[src/rtl/carrera_ctrl.sv]
// Lap-timing race controller: synchronises the line sensor, sequences the race
// and latches cumulative split times from an external stopwatch.
module carrera_ctrl #(
  parameter int CLK_FREQ       = 25_000_000,
  parameter int NUM_LAPS       = 3,
  parameter int LOCKOUT_CYCLES = CLK_FREQ / 2
) (
  input  logic       clk,
  input  logic       reset,
  input  logic       btn_arm,
  input  logic       btn_clear,
  input  logic       sensor_raw,
  input  logic [3:0] minutos,
  input  logic [5:0] segundos,
  input  logic [6:0] centesimas,
  output logic       timer_reset,
  output logic       timer_enable,
  output logic [1:0] state,
  output logic [2:0] lap_count,
  output logic [3:0] split_min,
  output logic [5:0] split_sec,
  output logic [6:0] split_cent,
  output logic       split_valid,
  output logic       dnf
);

  localparam int LW = (LOCKOUT_CYCLES < 2) ? 1 : $clog2(LOCKOUT_CYCLES + 1);
  localparam logic [LW-1:0] LOCK_LOAD = LW'(LOCKOUT_CYCLES);
  localparam logic [2:0]    LAPS_MAX  = 3'(NUM_LAPS);

  typedef enum logic [1:0] {
    IDLE     = 2'd0,
    ARMED    = 2'd1,
    RUNNING  = 2'd2,
    FINISHED = 2'd3
  } state_t;

  state_t        st;
  logic          sync1, sync2, hist, evt;
  logic [LW-1:0] lockout;
  logic          lockout_zero;
  logic          timeout_hit;

  assign state        = st;
  assign lockout_zero = (lockout == '0);
  assign timeout_hit  = (minutos == 4'd9) && (segundos == 6'd59) && (centesimas == 7'd99);

  // History runs in every state so a sensor already high on arming never looks like a fresh rise.
  always_ff @(posedge clk or posedge reset) begin
    if (reset) begin
      sync1 <= 1'b0;
      sync2 <= 1'b0;
      hist  <= 1'b0;
      evt   <= 1'b0;
    end else begin
      sync1 <= sensor_raw;
      sync2 <= sync1;
      hist  <= sync2;
      evt   <= sync2 & ~hist;
    end
  end

  always_ff @(posedge clk or posedge reset) begin
    if (reset) begin
      st           <= IDLE;
      timer_reset  <= 1'b1;
      timer_enable <= 1'b0;
      lap_count    <= 3'd0;
      split_min    <= 4'd0;
      split_sec    <= 6'd0;
      split_cent   <= 7'd0;
      split_valid  <= 1'b0;
      dnf          <= 1'b0;
      lockout      <= '0;
    end else begin
      split_valid <= 1'b0;
      if (btn_clear) begin
        st           <= IDLE;
        timer_reset  <= 1'b1;
        timer_enable <= 1'b0;
        lap_count    <= 3'd0;
        split_min    <= 4'd0;
        split_sec    <= 6'd0;
        split_cent   <= 7'd0;
        dnf          <= 1'b0;
        lockout      <= '0;
      end else begin
        case (st)
          IDLE: begin
            timer_reset  <= 1'b1;
            timer_enable <= 1'b0;
            if (btn_arm) begin
              st <= ARMED;
            end
          end
          ARMED: begin
            if (evt) begin
              st           <= RUNNING;
              lockout      <= LOCK_LOAD;
              timer_reset  <= 1'b0;
              timer_enable <= 1'b1;
            end
          end
          RUNNING: begin
            // A lap takes precedence over a simultaneous timeout.
            if (evt && lockout_zero) begin
              split_min   <= minutos;
              split_sec   <= segundos;
              split_cent  <= centesimas;
              split_valid <= 1'b1;
              lap_count   <= lap_count + 3'd1;
              lockout     <= LOCK_LOAD;
              if ((lap_count + 3'd1) == LAPS_MAX) begin
                st           <= FINISHED;
                timer_enable <= 1'b0;
              end
            end else begin
              if (!lockout_zero) begin
                lockout <= lockout - LW'(1);
              end
              if (timeout_hit) begin
                st           <= FINISHED;
                dnf          <= 1'b1;
                timer_enable <= 1'b0;
              end
            end
          end
          FINISHED: begin
            timer_reset  <= 1'b0;
            timer_enable <= 1'b0;
          end
          default: begin
            st           <= IDLE;
            timer_reset  <= 1'b1;
            timer_enable <= 1'b0;
          end
        endcase
      end
    end
  end

endmodule

[config.mk]
export PLATFORM = ihp-sg13g2
export DESIGN_NAME = carrera_ctrl
export DESIGN_NICKNAME = d
export VERILOG_FILES = /design/src/rtl/carrera_ctrl.sv
export SDC_FILE = /design/constraint.sdc
export NUM_CORES = 1
export LEC_CHECK = 0
export BUFFER_PORTS_ARGS = -buffer_cell sg13g2_buf_2
export CAP_MARGIN = 30
export CORE_UTILIZATION = 38
export DETAILED_ROUTE_END_ITERATION = 10
export PLACE_DENSITY = 0.63
export SETUP_SLACK_MARGIN = 0.05
export SLEW_MARGIN = 20
export SYNTH_ARGS = -nofsm -noshare
export SYNTH_HDL_FRONTEND = slang
export SYNTH_SLANG_ARGS = --single-unit
[constraint.sdc]
create_clock -name clk -period 3.7 [get_ports clk]
set_input_delay 0.925 -clock clk [delete_from_list [all_inputs] [get_ports clk]]
set_output_delay 0.925 -clock clk [all_outputs]
set_load 0.05 [all_outputs]
[After elaboration in Yosys (flattened, before gate mapping)]
Cells that the tools add are included.
Cells by class
  add/subtract/negate cells: 2
  $mul: 0
  div/mod/pow operators: 0
  order comparisons: 0
  equal/unequal tests: 13
  shift-type cells: 0
  muxes and demuxes: 40
  bitwise gates (word level): 2
  reduce and logical (&&, ||, !) cells: 18
Operator list (count)
  two-way mux 24 bit: 4
  one-hot mux 24 bit (2 select lines): 1
  logical NOT 24 bit: 1
  subtractor 24 x 1 -> 24 bit, second input constant: 1
  two-way mux 7 bit: 3
  two-way mux 6 bit: 3
  two-way mux 1 bit: 14
  two-way mux 2 bit: 6
  two-way mux 4 bit: 3
  != test 4 bit, second input constant: 3
  two-way mux 3 bit: 3
  AND reduction 3 bit: 3
  nonzero test 4 bit: 2
  equality test 7 bit, second input constant: 1
  equality test 6 bit, second input constant: 1
  != test 3 bit, second input constant: 2
  one-hot mux 1 bit (3 select lines): 2
  one-hot mux 2 bit (3 select lines): 1
  nonzero test 2 bit: 3
  AND reduction 5 bit: 1
  equality test 2 bit, second input constant: 2
  equality test 4 bit, second input constant: 1
  AND reduction 2 bit: 2
  adder 3 x 1 -> 3 bit, second input constant: 1
  9 further kinds: 11
Storage, ports and cells
  bits in registers: 54
  latch bits: 0
  memory bits (writable): 0
  ROM bits: 0
  input bits: 22
  output and inout bits: 26
  memories kept: 0

[Logic depth before layout (Yosys ltp)]
Gate-level depths: netlist of run 1.
  depth in word-level cells: 7
  mapped depth: 8
  mapped depth without buffers: 6

[Worst setup path before layout of run 1]
No wires, ideal clock.
  path type: input -> register
  from: input segundos[0]
  to: register st[0], in the netlist state[0]
  setup time: 0.122 ns
  arrival time: 1.557 ns
  required time: 3.578 ns
  path slack: 2.021 ns
  stages: 6
  cell sequence: nor2b_1 nand4_1 nor4_1 a221oi_1 mux2_1 nor2_1
On the way
  longest elaborated chain between the ends: 5
Ends and longest elaborated chain
  start, declared: RTL line 14  | input logic [5:0] segundos,
  equality test 6 bit: RTL line 46  | assign timeout_hit = (minutos == 4'd9) && (segundos == 6'd59) && (centesimas == 7'd99);
  logical AND 1 bit (2 in a row): RTL line 46
  != test 4 bit (no source line)
  AND reduction 5 bit (no source line)
  end signal, assigned: RTL line 65  | st <= IDLE;
  end signal, assigned: RTL line 78  | st <= IDLE;
  end signal, assigned: RTL line 93  | st <= ARMED;
  end, declared: RTL line 38  | state_t st;
Every way passes these cells.
A chain may end at the register's enable or synchronous reset.

==> results of run 1 <==
==> path summary, 6_finish.rpt <==
kind | slack (ps) | startpoint | end
setup / recovery | 1900 | reset | lap_count[2]
hold reg to reg | 210 | sync1 | sync2
setup reg to reg | 1940 | lockout[0] | split_sec[5]
min in group asynchronous | 1040 | reset | hist
max in group clk | 1900 | btn_clear | lockout[4]
hold / removal | 210 | sync1 | sync2
==> flip-flops by register name, indices dropped and copies added, names as in the netlist, 2 cells and up <==
signal and flops:
lap_count 3, split_cent 7, split_sec 6, state 2, split_min 4, lockout 24
==> power by group through the flow <==
stage | registers [mW] | logic [mW] | clock network (mW)
after global routing | 0.823 | 0.113 | 0.243
after CTS | 0.822 | 0.100 | 0.220
final | 0.822 | 0.100 | 0.213
after detailed placement | 0.833 | 0.100 | 0
after floorplan | 0.832 | 0.0742 | 0
after global placement | 0.832 | 0.0975 | 0
==> layout by cell type (no fill, tap or decap), types with 6 or more instances in the layout <==
cell type,n
dfrbpq_1,54
buf_2,47
inv_1,37
o21ai_1,29
nor2_1,21
buf_1,20
nor3_1,17
a22oi_1,17
nand2_1,15
a21oi_1,13
buf_4,9
nand3_1,8
nor4_1,6
nor2b_1,6
==> final cells by class <==
cell class                 count  area [um^2]  area share, %
multi-input combinational    182         1850           34.3
timing repair buffer          67          572           10.6
sequential                    54         2650           49.0
clock inverter                 2         10.9          0.201
clock buffer                   9          131           2.42
inverter                      35          191           3.53
==> per-layer routing <==
metal / vias up / part of all wire (%) / track usage [%]
Metal3: 38 / 48 / 10.4
Metal4: 0 / 1.7 / 0.0420
Metal5: - / 0 / 0
Metal2: 993 / 51 / 13.4
Metal1: 1161 / - / -
==> worst max-delay path, stage by stage <==
cell	delay, ps
buf_2	60
inv_1	140
buf_1	220
buf_1	230
buf_1	270
==> per-stage QoR <==
step                      area (um^2)  worst slack (ps)  utilization (%)
final                            5400              1900             43.7
after floorplan                  4880              1620                -
after global placement           5260              1680             42.6
after CTS                        5400              1880             43.7
after detailed placement         5260              1640             42.6
after global routing             5400              1750             43.7
==> kinds of logic (layout without fill, tap and decap cells) <==
kind of cell	count (synthesis)	after routing	share of synthesized area (%)
AND/OR/NAND/NOR	104	104	20.7
AO/OA/AOI/OAI	72	72	15.3
flip-flops	54	54	54.2
buffers and inverters	47	113	7.81
XOR/XNOR	3	3	0.892
multiplexers	3	3	1.12
==> results.cfg, run 1 <==
[pwr]
power.density_nw_per_um2 = 210
pwr-share-comb_pct = 8.8
p_sw_share_pct = 17.5
leakagePower_nw = 459
finalPower_mw = 1.14
clockPowerShare_pct = 18.7
p_sw_mw = 0.199
p_int_mw = 0.936
p_seq_share_pct = 72.4
vdd_ir_drop_max_uv = 1390

[placed_design]
dp_cells = 338
io_buffers = 47
routabilityCongestion = 0.538
hpwl_um = 6980

[critical_path]
path_class = input port to async pin
cp.required_ps = 3740
arrival_ps = 1850
reg2reg_depth = 8
crit_path_end_kind = async pin
crit_fanout = 8
cp-start-kind = input port

[floorplanning]
die_w_um = 148
tapCellCount = 0
die_area_um2 = 22000
fp.coreArea_um2 = 12400
ios = 48
die_h_um = 148
start_util_pct = 39.5
row_count = 29

[logic_synthesis]
ys_ff_latch = 54
yosysMostFrequentCell = dfrbpq_1
netlist.area_leader.share_pct = 54.2
synth_cell_type_count = 37
synth-seq-area-share_pct = 54.2
synth.net_count = 305
yosys_warnings = 1
synth.avg_cell_area_um2 = 17.2
netlist_area_um2 = 4880
yosys-top-cells-area = dfrbpq_1 54%, o21ai_1 5.4%, inv_1 3.9%
synth_ff_type = dfrbpq_1
synth_common_cells = 54 x dfrbpq_1, 35 x inv_1, 29 x o21ai_1
synth_top_cell_by_area = dfrbpq_1
syn-instance-count = 283

[route]
vias_per_cell = 6.28
drtPass1Iterations = 4
ant_nets = 0
vias = 2192
drc = 0
metal3_length_um = 4280
dr_wl_metal4_um = 155
avgRoutedWirePerCell_um = 25.8
wl_metal2_um = 4560
drtIter0Drc = 170
wirelength_um = 9000

[sta]
worst_pin_slew_ps = 364
fin_hold_ws_ps = 206
worst_clock_skew_ps = 5.71
slew_viol_final = 0
grt_setup_unrepaired = no
fin_crit_sh_pct = 48.7
hold_viol_final = 0
slew_headroom_pct = 85.5
max_freq_mhz = 555
fin_crit_ps = 1800
fanout_violations = 0
setup-violations-final = 0
tns_ps = 0

[cells_and_area]
instances_no_fill = 349
fill_cells = 745
area_delta_synth_final_pct = 10.7
drive_gt1_share_pct = 20.3
num-nets-final = 371
antenna_cells = 0

[clock_tree]
insertion_delay_ps = 230
cts_buffer_depth = 2
cts-hold-fix-buffers = 0
cts_tree = built
clk_pin_slew_worst_paths_ps = 50
postCtsSetupBuffers = 0
htreeDepth = 3
cts-root-buf = buf_4
cts.sinks = 54
cts-resized-gates = 0
cts_buffers = 9

[run_status]
status = completed

[global_route]
gr-total-overflow = 0
grt_util_all_layers_pct = 5.87
grt_first_pass_wirelength_um = 14700
grt_max_degree = 9
grt_pass1_vias = 2348
antenna_found_initial = 0

[run]
drv_cap = 0

[hold_path]
min-delay-path-class = flip-flop to flip-flop
hold_depth = 0
Power figures use the tool's default switching activity.
==> inputs of run 2 (changes only) <==
clock period = 1.89 ns   (was 3.7 ns; I/O delays follow)
==> run 2 against run 1 <==
Against the previous run: sequential share of layout area shrank 0.63 points; final area grew 1.3%; routed wire length grew 0.93%; sequential power grew 96%; clock power grew 97%; first-iteration DRC count shrank 27%; largest power group unchanged.
==> results.cfg, run 2 (synthesis results as in run 1) <==
[clock_tree]
clk_pin_slew_worst_paths_ps = 50
cts_buffers = 9
htreeDepth = 3
cts-hold-fix-buffers = 0
cts_buffer_depth = 2
postCtsSetupBuffers = 0
cts-root-buf = buf_4
insertion_delay_ps = 240
cts_tree = built
cts-resized-gates = 0
cts.sinks = 54

[route]
avgRoutedWirePerCell_um = 25.4
vias_per_cell = 6.32
drtPass1Iterations = 4
ant_nets = 0
drtIter0Drc = 124
wirelength_um = 9080
vias = 2264
drc = 0

[critical_path]
reg2reg_from = lockout[19]
cp_slowest_cell = nor4_2
crit_fanout = 8
cp-start-kind = flip-flop
max_stage_delay_ps = 280
path_class = flip-flop to flip-flop
arrival_ps = 1750
startpoint = lockout[19]
cp-endpoint = lockout[7]
crit_path_end_kind = flip-flop
r2r_end = lockout[7]
crit_chain = nor4_2, nand3_1, or4_1, a21o_1, buf_2, o21ai_1, a21o_1
regToRegSetupSlack_ps = 260
reg2reg_depth = 7
cp.required_ps = 2010
path_common_cell = a21o_1

[pwr]
vdd_ir_drop_max_uv = 4180
finalPower_mw = 2.23
power.density_nw_per_um2 = 407
leakagePower_nw = 451

[run]
drv_cap = 0

[cells_and_area]
top_register = lockout
drive_gt1_share_pct = 20.7
ff_latch_area_um2 = 2650
final_util_pct = 44.3
area_delta_synth_final_pct = 12.2
antenna_cells = 0
layout_commonest_cell = dfrbpq_1
instances_no_fill = 358
num-nets-final = 380
reg_top3 = lockout: 24 flops, split_cent: 7 flops, split_sec: 6 flops
final_cell_mix = 54 x dfrbpq_1, 50 x buf_2, 37 x inv_1
fill_cells = 768
largest_register_ffs = 24
multi_input_area_um2 = 1850
design_area_um2 = 5470

[placed_design]
hpwl_um = 7060
io_buffers = 47
routabilityCongestion = 0.538
dp_cells = 347
dpl_cell_area_um2 = 5330
pre_cts_slack_ps = 294

[global_route]
grt_pass1_vias = 2365
grt_first_pass_wirelength_um = 14600
grt_util_all_layers_pct = 5.89
antenna_found_initial = 0
grt_max_degree = 9
gr-total-overflow = 0

[sta]
setup_ws_ps = 256
hold_viol_final = 0
fin_crit_sh_pct = 86.5
fin_crit_ps = 1630
slew_headroom_pct = 86.0
max_freq_mhz = 612
slew_viol_final = 0
fin_hold_ws_ps = 197
tns_ps = 0
grt_setup_unrepaired = no
worst_pin_slew_ps = 351
worst_clock_skew_ps = 8.99
setup-violations-final = 0
fanout_violations = 0

[floorplanning]
die_w_um = 148
die_area_um2 = 22000
ios = 48
die_h_um = 148
start_util_pct = 39.5
row_count = 29
tapCellCount = 0
fp.coreArea_um2 = 12400

[run_status]
status = completed

[hold_path]
min-delay-path-class = flip-flop to flip-flop
run 2: critical path: cells and delay by family (launching register included):
kind	cells	cell delay, ps
simple gates	3	710
compound gates	3	400
flops	1	240
buf+inv	1	160
run 2: worst min-delay path by stage:
stage                     startpoint    end  slack [ps]  cells after the start
after floorplan                sync1  sync2         180                      0
after global placement         sync1  sync2         190                      0
after detailed placement       sync1  sync2         190                      0
after CTS                      sync1  sync2         200                      0
after global routing           sync1  sync2         200                      0
final                          sync1  sync2         200                      0
run 2: routing by layer:
| metal | track usage, % | up-vias | wire, um |
|---|---|---|---|
| Metal1 | - | 1179 | - |
| Metal2 | 14.2 | 1052 | 4690 |
| Metal3 | 9.79 | 33 | 4260 |
| Metal4 | 0 | 0 | 133 |
| Metal5 | 0 | - | 0 |
run 2: layout make-up:
cell class | count | area share [%]
clock buffers | 9 | 2.39
flip-flops and latches | 54 | 48.3
multi-input cells | 182 | 33.9
clock inverters | 2 | 0.199
repair buffers | 76 | 11.7
inverters | 35 | 3.48
run 2: report_power, final:
part           internal (mW)  switching [mW]
Combinational         0.0766           0.125
Clock                  0.179           0.241
Sequential              1.58          0.0285
Total                   1.84           0.394
==> inputs of run 3 (changes only) <==
CELL_PAD_IN_SITES_DETAIL_PLACEMENT = 1   (was not set)
CELL_PAD_IN_SITES_GLOBAL_PLACEMENT = 2   (was not set)
MAX_ROUTING_LAYER = Metal4   (was not set)
PLACE_DENSITY = 0.87   (was 0.63)
==> run 3 against run 2 <==
Against the previous run: final area is 0.40% lower; routed wire length increased by 10%; non-clock buffer count fell by 3; sequential share of layout area rose by 0.19 points; via count increased by 0.66%; critical path type unchanged; critical endpoint is now lockout[1]; highest routed layer unchanged.
==> results.cfg, run 3 (synthesis results as in run 1) <==
[floorplanning]
ios = 48
die_area_um2 = 22000
die_h_um = 148
row_count = 29
die_w_um = 148
start_util_pct = 39.5
fp.coreArea_um2 = 12400
tapCellCount = 0

[route]
wl_metal2_um = 5190
vias = 2279
wirelength_um = 10000
vias_per_cell = 6.42
drtIter0Drc = 113
drc = 0
avgRoutedWirePerCell_um = 28.2
metal3_length_um = 4740
ant_nets = 0
drtPass1Iterations = 4
dr_wl_metal4_um = 83

[global_route]
grt_max_degree = 9
use_metal4_pct = 0
grt_pass1_vias = 2453
grt.busiest_layer = Metal2
antenna_found_initial = 0
gr-total-overflow = 0
use_metal3_pct = 10.5
grt_use_metal2_pct = 16.2
grt_util_all_layers_pct = 9.05
grt_first_pass_wirelength_um = 16100

[critical_path]
crit_path_end_kind = flip-flop
path_common_cell = a21o_1
cp-start-kind = flip-flop
cp_slowest_cell = nand4_1
crit_chain = nor3_2, nand4_1, or4_1, a21o_1, buf_1, o21ai_1, a21o_1
arrival_ps = 1860
reg2reg_from = lockout[0]
reg2reg_depth = 7
path_class = flip-flop to flip-flop
r2r_end = lockout[1]
crit_fanout = 8
cp.required_ps = 2010
max_stage_delay_ps = 310
regToRegSetupSlack_ps = 150

[sta]
fanout_violations = 0
hold_viol_final = 0
slew_headroom_pct = 84.0
fin_crit_sh_pct = 91.9
tns_ps = 0
grt_setup_unrepaired = no
max_freq_mhz = 576
worst_clock_skew_ps = 9.82
setup-violations-final = 0
slew_viol_final = 0
worst_pin_slew_ps = 401
fin_crit_ps = 1740
setup_ws_ps = 153

[clock_tree]
clk_pin_slew_worst_paths_ps = 50
cts_buffer_depth = 2
postCtsSetupBuffers = 0
cts_tree = built
cts_buffers = 9
insertion_delay_ps = 240
cts-root-buf = buf_4
cts-resized-gates = 0
cts.sinks = 54
cts-hold-fix-buffers = 0
htreeDepth = 3

[placed_design]
io_buffers = 47
routabilityCongestion = 0.670
hpwl_um = 7730
pre_cts_slack_ps = 207

[cells_and_area]
num-nets-final = 377
reg_top3 = lockout: 24 flops, split_cent: 7 flops, split_sec: 6 flops
area_delta_synth_final_pct = 11.7
fill_cells = 870
drive_gt1_share_pct = 20.8
final_cell_mix = 54 x dfrbpq_1, 50 x buf_2, 37 x inv_1
top_register = lockout
antenna_cells = 0
largest_register_ffs = 24
layout_commonest_cell = dfrbpq_1

[hold_path]
min-delay-path-class = flip-flop to flip-flop
holdPathEnd = sync2
worstHoldStart = sync1
hold_depth = 0

[run_status]
status = completed

[run]
drv_cap = 0

[pwr]
leakagePower_nw = 422
power.density_nw_per_um2 = 411
vdd_ir_drop_max_uv = 3630
## run 3: power breakdown
group | total [mW] | switching, mW | internal (mW)
Combinational | 0.203 | 0.128 | 0.0755
Sequential | 1.61 | 0.0295 | 1.58
Clock | 0.427 | 0.248 | 0.179
Total | 2.24 | 0.405 | 1.83
## run 3: worst max-delay path by stage
| stage | start | to | slack [ps] | cells past startpoint |
|---|---|---|---|---|
| after CTS | lockout[0] | lockout[1] | 180 | 7 |
| after global placement | lockout[0] | lockout[21] | 270 | 7 |
| after detailed placement | lockout[0] | lockout[1] | 210 | 7 |
| after global routing | lockout[0] | lockout[1] | 50 | 7 |
| final | lockout[0] | lockout[1] | 150 | 7 |
| after floorplan | reset | dnf | 260 | 1 |
## run 3: cell type report
cell class	count	area, um^2	area share, %
inverter	35	191	3.49
clock inverter	2	10.9	0.200
timing repair buffer	73	621	11.4
clock buffer	9	131	2.40
sequential	54	2650	48.5
multi-input combinational	182	1850	34.0
## run 3: metrics by stage
stage	total power, mW	cell area [um^2]	std cells	hold WS, ps	util [%]
floorplan	1.77	4880	283	184	-
global placement	1.83	5310	344	186	42.9
detailed placement	1.83	5310	344	189	42.9
CTS	2.26	5450	355	203	44.1
global route	2.32	5450	355	213	44.1
finish	2.24	5450	355	202	44.1
## run 3: routing by layer
metal,vias to the layer above,part of all wire (%)
Metal2,1087,52
Metal5,-,0
Metal1,1174,-
Metal4,0,0.83
Metal3,18,47
## run 3: worst max-delay path: cells and delay by family (launching register included)
kind            cells  cell delay [ps]
compound gates      3              400
buf+inv             1              200
flops               1              240
simple gates        3              770
